## config.mk

```make
export PLATFORM = asap7
export DESIGN_NAME = mux_nx1_sw
export DESIGN_NICKNAME = d
export VERILOG_FILES = /design/src/rtl/mux_sw_pkg.sv /design/src/rtl/mux_sw_sel.sv /design/src/rtl/mux_nx1_sw.sv
export SDC_FILE = /design/constraint.sdc
export NUM_CORES = 1
export LEC_CHECK = 0
export ABC_AREA = 1
export BUFFER_PORTS_ARGS = -buffer_cell BUFx4_ASAP7_75t_R
export CORE_MARGIN = 1.5
export CORE_UTILIZATION = 55
export CORNER = BC
export CTS_BUF_LIST = BUFx4_ASAP7_75t_R BUFx8_ASAP7_75t_R
export DETAILED_ROUTE_END_ITERATION = 8
export PLACE_DENSITY = 0.82
export SETUP_SLACK_MARGIN = 5.0
export SLEW_MARGIN = 20
export SYNTH_ARGS = -nofsm -noshare
export SYNTH_HDL_FRONTEND = slang
export SYNTH_SLANG_ARGS = --single-unit
```

## constraint.sdc

```tcl
# times in ps, capacitances in fF
create_clock -name CLK -period 210 [get_ports CLK]
set_input_delay 31.5 -clock CLK [delete_from_list [all_inputs] [get_ports CLK]]
set_output_delay 31.5 -clock CLK [all_outputs]
set_load 5 [all_outputs]
```

## src/rtl/mux_sw_pkg.sv

```systemverilog
// Shared definitions for the break-before-make N:1 switch: the FSM state
// encoding and the elaboration limits for the top-level parameters.
package mux_sw_pkg;

  localparam int MAX_NUM_IN = 16;
  localparam int MAX_GAP    = 15;

  // ACTIVE: passing the current channel; GAP: idle break interval;
  // LOAD: commit the pending channel and acknowledge.
  typedef enum logic [1:0] {
    ST_ACTIVE = 2'd0,
    ST_GAP    = 2'd1,
    ST_LOAD   = 2'd2
  } sw_state_e;

endpackage

```

## src/rtl/mux_sw_sel.sv

```systemverilog
// Purely combinational NUM_IN:1 selector over a packed input bus.
// Channel k lives at in_bus[k*WIDTH +: WIDTH]; an index with no matching
// channel yields zero.
module mux_sw_sel #(
  parameter int WIDTH  = 1,
  parameter int NUM_IN = 4,
  parameter int SW     = $clog2(NUM_IN)
) (
  input  logic [NUM_IN*WIDTH-1:0] in_bus,
  input  logic [SW-1:0]           sel,
  output logic [WIDTH-1:0]        dout
);

  // Compare-and-pick loop so non-power-of-two channel counts never index
  // past the end of the bus.
  always_comb begin
    dout = '0;
    for (int k = 0; k < NUM_IN; k++) begin
      if (sel == SW'(k)) dout = in_bus[k*WIDTH +: WIDTH];
    end
  end

endmodule

```

## src/rtl/mux_nx1_sw.sv

```systemverilog
// Registered N:1 mux with break-before-make channel switching.
// A request to a different channel idles Q for GAP cycles, then loads the
// new channel and pulses SEL_ACK in the same cycle the new data reaches Q.
// Optional macro MUX_NX1_SW_HOLD_EN: when defined Q holds its last
// pre-switch value during the break; otherwise Q is zero during the break.
//
// Handshake: SEL_REQ is a single-cycle strobe sampled only while BUSY=0;
// each accepted request is answered by exactly one SEL_ACK or SEL_ERR pulse
// (never both), and strobes seen while BUSY=1 are dropped silently.
module mux_nx1_sw
  import mux_sw_pkg::*;
#(
  parameter int WIDTH  = 1,
  parameter int NUM_IN = 4,
  parameter int GAP    = 2,
  localparam int SW    = $clog2(NUM_IN)
) (
  input  logic                    CLK,
  input  logic                    RSTB,
  input  logic [NUM_IN*WIDTH-1:0] IN,
  input  logic [SW-1:0]           SEL,
  input  logic                    SEL_REQ,
  output logic [WIDTH-1:0]        Q,
  output logic                    SEL_ACK,
  output logic                    SEL_ERR,
  output logic                    BUSY,
  output logic [SW-1:0]           CUR_SEL,
  output sw_state_e               dbg_state
);

  localparam int            CW       = $clog2(GAP + 1);
  localparam logic [SW:0]   NUM_IN_W = (SW + 1)'(NUM_IN);
  localparam logic [CW-1:0] GAP_LAST = CW'(GAP - 1);

  generate
    if (NUM_IN < 2 || NUM_IN > MAX_NUM_IN) begin : g_bad_num_in
      $error("mux_nx1_sw: NUM_IN out of range 2..16");
    end
    if (GAP < 1 || GAP > MAX_GAP) begin : g_bad_gap
      $error("mux_nx1_sw: GAP out of range 1..15");
    end
  endgenerate

  sw_state_e         state_q, state_d;
  logic [SW-1:0]     cur_sel_q, cur_sel_d;
  logic [SW-1:0]     pend_q, pend_d;
  logic [CW-1:0]     cnt_q, cnt_d;
  logic [WIDTH-1:0]  q_q, q_d;
  logic              ack_q, ack_d;
  logic              err_q, err_d;
  logic              busy_q, busy_d;
  logic [SW-1:0]     mux_idx;
  logic [WIDTH-1:0]  mux_out;
  logic [WIDTH-1:0]  gap_val;

  // LOAD reads the pending channel so the new data lands with SEL_ACK.
  assign mux_idx = (state_q == ST_LOAD) ? pend_q : cur_sel_q;

  mux_sw_sel #(
    .WIDTH  (WIDTH),
    .NUM_IN (NUM_IN),
    .SW     (SW)
  ) u_sel (
    .in_bus (IN),
    .sel    (mux_idx),
    .dout   (mux_out)
  );

`ifdef MUX_NX1_SW_HOLD_EN
  assign gap_val = q_q;
`else
  assign gap_val = '0;
`endif

  // Next-state and output decode for the ACTIVE/GAP/LOAD switch FSM.
  always_comb begin
    state_d   = state_q;
    cur_sel_d = cur_sel_q;
    pend_d    = pend_q;
    cnt_d     = cnt_q;
    q_d       = q_q;
    ack_d     = 1'b0;
    err_d     = 1'b0;
    busy_d    = busy_q;
    case (state_q)
      ST_ACTIVE: begin
        q_d = mux_out;
        if (SEL_REQ) begin
          if ({1'b0, SEL} >= NUM_IN_W) begin
            err_d = 1'b1;
          end else if (SEL == cur_sel_q) begin
            ack_d = 1'b1;
          end else begin
            // Break starts here: the old channel is not passed again.
            pend_d  = SEL;
            cnt_d   = '0;
            busy_d  = 1'b1;
            q_d     = gap_val;
            state_d = ST_GAP;
          end
        end
      end
      ST_GAP: begin
        q_d = gap_val;
        if (cnt_q == GAP_LAST) begin
          cnt_d   = '0;
          state_d = ST_LOAD;
        end else begin
          cnt_d = cnt_q + 1'b1;
        end
      end
      ST_LOAD: begin
        cur_sel_d = pend_q;
        q_d       = mux_out;
        ack_d     = 1'b1;
        busy_d    = 1'b0;
        state_d   = ST_ACTIVE;
      end
      default: begin
        state_d = ST_ACTIVE;
        busy_d  = 1'b0;
      end
    endcase
  end

  // State and output registers; reset abandons any switch in progress.
  always_ff @(posedge CLK or negedge RSTB) begin
    if (!RSTB) begin
      state_q   <= ST_ACTIVE;
      cur_sel_q <= '0;
      pend_q    <= '0;
      cnt_q     <= '0;
      q_q       <= '0;
      ack_q     <= 1'b0;
      err_q     <= 1'b0;
      busy_q    <= 1'b0;
    end else begin
      state_q   <= state_d;
      cur_sel_q <= cur_sel_d;
      pend_q    <= pend_d;
      cnt_q     <= cnt_d;
      q_q       <= q_d;
      ack_q     <= ack_d;
      err_q     <= err_d;
      busy_q    <= busy_d;
    end
  end

  assign Q         = q_q;
  assign SEL_ACK   = ack_q;
  assign SEL_ERR   = err_q;
  assign BUSY      = busy_q;
  assign CUR_SEL   = cur_sel_q;
  assign dbg_state = state_q;

endmodule

```

==> flow_summary_export.csv, run 1 <==
group,metric,value,unit
run_status,outcome,"finished clean",
cells_and_area,diodes,0,
sta,whs,5.717,ps
sta,hold_viol_final,0,
synth,netlist_instances,66,
drt,drt-vias-per-instance,4.910,
drt,drt-initial-drc-count,1,
drt,drc,0,
placed_design,dp_cells,117,
global_route,grt_usage,4.361,%
drt,vias,599,
cells_and_area,final_cell_mix,"18 x BUFx4, 12 x INVx1, 11 x DFFASRHQNx1, 11 x TIEHIx1, 6 x NAND2x1",
die,initial_utilization,60.25,%
job,cap_violations,0,
clock_network,clock_latency,36,ps
setup_path,endpoint_kind,"primary output",
sta,fin_ws,37.08,ps
power_and_ir_drop,clockPowerShare,12.5,%
power_and_ir_drop,switching_share,45.88,%
die,io_pins,17,
cells_and_area,fillers,82,
min_path,hold_path.class,"in -> async",
cells_and_area,multi_input_comb_area,4.112,µm²
placed_design,gp_congestion,0.5098,
setup_path,startpoint_type,"flop",
power_and_ir_drop,power_density,41520,nW/µm²
cells_and_area,area_growth,32.13,%
die,die_area,50.72,µm²
synth,syn_area,9.346,µm²
cells_and_area,post-route-util,79.61,%
synth,synth.ff_latch_count,11,
drt,highest_layer,"M5",
sta,fin_crit,172.9,ps
synth,ys_seq_area_share,44.62,%
clock_network,cts_max_path_buffers,2,
clock_network,cts_inserted_buffers,3,
clock_network,clkSinkCount,11,
clock_network,cts-root-buf,"BUFx4",
cells_and_area,fin_nets,104,
synth,synth_cell_types,20,
sta,setup_viol,0,
sta,fmax,5783,MHz
power_and_ir_drop,power_frac_comb,55.4,%
global_route,grt_pass1_wl,281,µm
die,coreArea,15.51,µm²
global_route,grt_max_degree,12,
setup_path,crit_chain,"INVx6, BUFx4",
power_and_ir_drop,p_leak,5.812,nW
cells_and_area,register_area,4.170,µm²
setup_path,crit_required,179,ps
placed_design,post-dp-hpwl,136.3,µm
setup_path,arrival,141,ps
drt,postRouteAntennaNets,0,
sta,finalCritPeriodShare,82.34,%
drt,wl_m3,81,µm
die,num_rows,14,
setup_path,crit_path_top_delay_cell,"DFFASRHQNx1",
clock_network,cts_tree,"built",
global_route,first_global_vias,644,
setup_path,critPathMaxStageDelay,66,ps
sta,finalSetupTns,0,ps
power_and_ir_drop,p_seq_share,32.1,%
sta,clock_skew,1.426,ps
power_and_ir_drop,internal_power,277.5,µW
drt,wl_m2,55,µm
die,fp.dieW,7.122,µm
cells_and_area,final_common_cell,"BUFx4",
setup_path,crit_path_max_fanout,6,
clock_network,path_clk_slew,13,ps
power_and_ir_drop,ir_worst_vdd,0.009698,V
die,die_h,7.122,µm
sta,worst_pin_slew,64.66,ps
global_route,grt-ovfl-total,0,
cells_and_area,drive_above_1_share,32.98,%
drt,routed_wl,161,µm
sta,rsz0062_at_grt,"no",
drt,wl_m4,17,µm
synth,synth_warnings,1,
sta,relSlewSlack,79.79,%
sta,drv_slew,0,
placed_design,pre_cts_slack,41.04,ps
cells_and_area,final_cells,122,
placed_design,port_buffers,15,
setup_path,crit_type,"reg -> out",
power_and_ir_drop,p_sw,235.3,µW
clock_network,htree_num_levels,1,
drt,drtPass1Iterations,2,
drt,avgRoutedWirePerCell,1.320,µm
synth,syn_area_per_cell,0.1416,µm²
critical path: cells and delay by family (launching register included):
kind | cells | cell delay (ps)
buffers and inverters | 2 | 38
DFF | 1 | 66
kinds of logic after synthesis:
kind of cell           synth area share [%]
AO/OA/AOI/OAI                         17.94
AND/OR/NAND/NOR                       22.62
other                                0.9360
buffers and inverters                 10.45
flip-flops                            44.62
XOR/XNOR                              3.432
synth_stat cells (all sizes together):
cell	number	area (µm²)
INV	14	0.7582
DFFASRHQN	11	4.170
AOI21	4	0.4666
NOR3	1	0.1604
OAI21	5	0.5832
OA21	1	0.1021
NOR2	5	0.4374
NAND2	11	1.254
BUF	2	0.2187
AND3	1	0.08748
AOI211	1	0.1750
TIEHI	1	0.04374
OR3	1	0.08748
AND2	1	0.08748
XOR2	2	0.3208
TIELO	1	0.04374
AO21	4	0.3499
stage by stage:
stage          power [mW]  instance area [µm²]
6_report           0.5128                12.35
5_1_grt            0.5314                12.35
4_1_cts            0.5146                12.35
3_5_place_dp       0.4505                11.91
3_3_place_gp       0.4477                11.91
2_1_floorplan      0.3923                9.783
state kept, by name (all words and copies together) (netlist names):
signal and count:
SEL_ACK 1, BUSY 1, dbg_state 2, CUR_SEL 2, pend_q 2, cnt_q 2, Q 1
layer usage:
metal	vias to the layer above	global-route usage, %
M7	-	0
M6	0	0
M5	0	1.271
M2	309	8.376
M1	242	-
M4	11	2.748
M3	37	8.824
power groups by stage:
stage / Clock, mW / Combinational, mW / Sequential [mW]
after floorplan: 0 / 0.236 / 0.156
after global placement: 0 / 0.281 / 0.166
after detailed placement: 0 / 0.283 / 0.167
after CTS: 0.0640 / 0.285 / 0.165
after global routing: 0.0675 / 0.297 / 0.167
final: 0.0642 / 0.284 / 0.165
what timing repair did:
| item | 4_1_cts | 5_1_grt |
|---|---|---|
| setup endpoints to repair | 0 | 0 |
| hold buffers | 1 | 0 |
| resized for setup | 0 | 0 |
| setup buffers | 0 | 0 |
| endpoints found under the hold margin | 11 | 0 |
layout make-up:
cell class | count | area share [%]
flip-flops and latches | 11 | 33.77
multi-input cells | 37 | 33.29
tie cells | 12 | 4.250
clock inverters | 1 | 0.4723
inverters | 14 | 6.139
clock buffers | 3 | 2.479
well taps | 28 | 6.612
repair buffers | 16 | 12.99
worst paths after layout:
| check | startpoint | endpoint | slack (ps) | cells after the start |
|---|---|---|---|---|
| min in group CLK | SEL[1] | pend_q[1]$_DFFE_PN0P_ | 15 | 2 |
| worst max-delay path | dbg_state[1]$_DFFE_PN0P_ | dbg_state[1] | 37 | 2 |
| worst max register to register | dbg_state[0]$_DFFE_PN0P_ | Q$_DFFE_PN0P_ | 38 | 7 |
| worst min-delay path | RSTB | dbg_state[1]$_DFFE_PN0P_ | 6 | 2 |
| max in group asynchronous | RSTB | CUR_SEL[0]$_DFF_PN0_ | 192 | 2 |
| worst min register to register | cnt_q[1]$_DFFE_PN0P_ | cnt_q[1]$_DFFE_PN0P_ | 42 | 1 |
(Power assumes the default switching activity.)
==> run 2: changes to the inputs <==
clock period = 160 ps   (was 210 ps; I/O delays follow)
==> run 2 against run 1 <==
Via count grew 17%. Combinational power rose by 70%. Worst hold slack better by 1.6 ps. Clock skew fell by 0.13 ps. Register-to-register slack got worse by 31 ps. Setup slack lost 30 ps. Clock power is 48% higher. Highest routed layer unchanged.
==> flow_summary_export.csv, run 2 (synthesis gave the netlist of run 1 again) <==
group,metric,value,unit
drt,drc,0,
sta,clock_skew,1.293,ps
cells_and_area,final_cell_mix,"18 x BUFx4, 12 x INVx1, 11 x DFFASRHQNx1, 11 x TIEHIx1, 8 x BUFx3",
cells_and_area,area_growth,45.39,%
setup_path,crit_required,136,ps
die,fp.dieW,7.122,µm
cells_and_area,final_common_cell,"BUFx4",
sta,rsz0062_at_grt,"yes",
setup_path,crit_path_max_fanout,5,
power_and_ir_drop,p_leak,7.118,nW
setup_path,startpoint_type,"flop",
setup_path,arrival,129,ps
placed_design,port_buffers,15,
setup_path,crit_type,"reg -> out",
clock_network,htree_num_levels,1,
global_route,grt-ovfl-total,0,
sta,drv_slew,0,
die,initial_utilization,60.25,%
setup_path,endpoint_kind,"primary output",
sta,hold_viol_final,0,
cells_and_area,drive_above_1_share,40.95,%
clock_network,clkSinkCount,11,
drt,drt-vias-per-instance,5.263,
global_route,grt_max_degree,12,
die,die_area,50.72,µm²
die,io_pins,17,
power_and_ir_drop,power_density,56440,nW/µm²
placed_design,placed_cell_area,12.29,µm²
sta,fmax,6543,MHz
drt,drtPass1Iterations,2,
clock_network,cts_inserted_buffers,3,
clock_network,cts_tree,"built",
cells_and_area,diodes,0,
clock_network,cts_max_path_buffers,2,
drt,postRouteAntennaNets,0,
die,coreArea,15.51,µm²
sta,fin_crit,152.8,ps
drt,vias,700,
drt,drt-initial-drc-count,8,
global_route,first_global_vias,652,
sta,finalCritPeriodShare,95.51,%
drt,avgRoutedWirePerCell,1.301,µm
placed_design,post-dp-hpwl,126.9,µm
die,num_rows,14,
clock_network,clock_latency,36,ps
power_and_ir_drop,ir_worst_vdd,0.01437,V
sta,relSlewSlack,81.23,%
clock_network,path_clk_slew,12,ps
clock_network,cts-root-buf,"BUFx4",
drt,routed_wl,173,µm
min_path,hold_path.class,"in -> reg",
sta,setup_viol,0,
global_route,grt_usage,4.551,%
die,die_h,7.122,µm
sta,worst_pin_slew,60.08,ps
global_route,grt_pass1_wl,283,µm
run_status,outcome,"finished clean",
cells_and_area,fin_nets,115,
placed_design,gp_congestion,0.5044,
job,cap_violations,0,
cells_and_area,final_area,13.59,µm²
sta,finalSetupTns,0,ps
cells_and_area,fillers,63,
[run 2: layout make-up]
| type | instances | area (µm²) | area share [%] |
|---|---|---|---|
| Clock buffer | 4 | 0.4082 | 3.004 |
| Timing Repair Buffer | 27 | 2.683 | 19.74 |
| Tie cell | 12 | 0.5249 | 3.863 |
| Multi-Input combinational cell | 37 | 4.228 | 31.12 |
| Tap cell | 28 | 0.8165 | 6.009 |
| Sequential cell | 11 | 4.170 | 30.69 |
| Inverter | 14 | 0.7582 | 5.579 |
[run 2: worst max-delay path, cell delays in order, from the launching register on]
cell and delay (ps):
DFFASRHQNx1 42, BUFx6f 19, INVx6 8, BUFx4 21
[run 2: path summary, 6_finish.rpt]
path                                                  to                     start  slack [ps]  depth (start not counted)
worst min-delay path               pend_q[1]$_DFFE_PN0P_                    SEL[1]           7                          2
min in group asynchronous       dbg_state[1]$_DFFE_PN0P_                      RSTB          16                          3
worst min register to register      cnt_q[0]$_DFFE_PN0P_      cnt_q[0]$_DFFE_PN0P_          42                          1
worst max-delay path                        dbg_state[0]  dbg_state[0]$_DFFE_PN0P_           7                          3
max in group asynchronous           cnt_q[1]$_DFFE_PN0P_                      RSTB         134                          3
worst max register to register             Q$_DFFE_PN0P_  dbg_state[1]$_DFFE_PN0P_           7                          8
[run 2: routing by layer]
metal | track usage, % | wire [µm] | vias up
M1 | - | - | 264
M2 | 8.769 | 61 | 376
M3 | 8.323 | 80 | 49
M4 | 2.831 | 18 | 11
M5 | 2.542 | 12 | 0
M6 | 0 | 0 | 0
M7 | 0 | 0 | -
[run 2: metrics by stage]
stage	setup slack (ps)	std cells	utilization, %	hold WS, ps	power (mW)
2_1_floorplan	-1.656	76	-	7.097	0.5192
3_3_place_gp	8.795	120	79.23	33.56	0.6114
3_5_place_dp	7.743	120	79.23	33.53	0.6147
4_1_cts	5.384	126	82.80	7.610	0.7113
5_1_grt	1.444	133	87.59	6.895	0.7933
6_report	7.176	133	87.59	7.279	0.7670
[run 2: repair_timing]
item,4_1_cts,5_1_grt
gates resized for setup,0,4
hold buffers,2,0
endpoints found under the hold margin,11,0
setup buffers,0,7
setup endpoints to repair,0,6
[run 2: where the power goes]
part	internal [mW]	switching [mW]	leakage, nW
registers	0.159	0.0299	1.23
logic	0.220	0.263	5.58
clock network	0.0593	0.0357	0.304
total	0.439	0.328	7.12
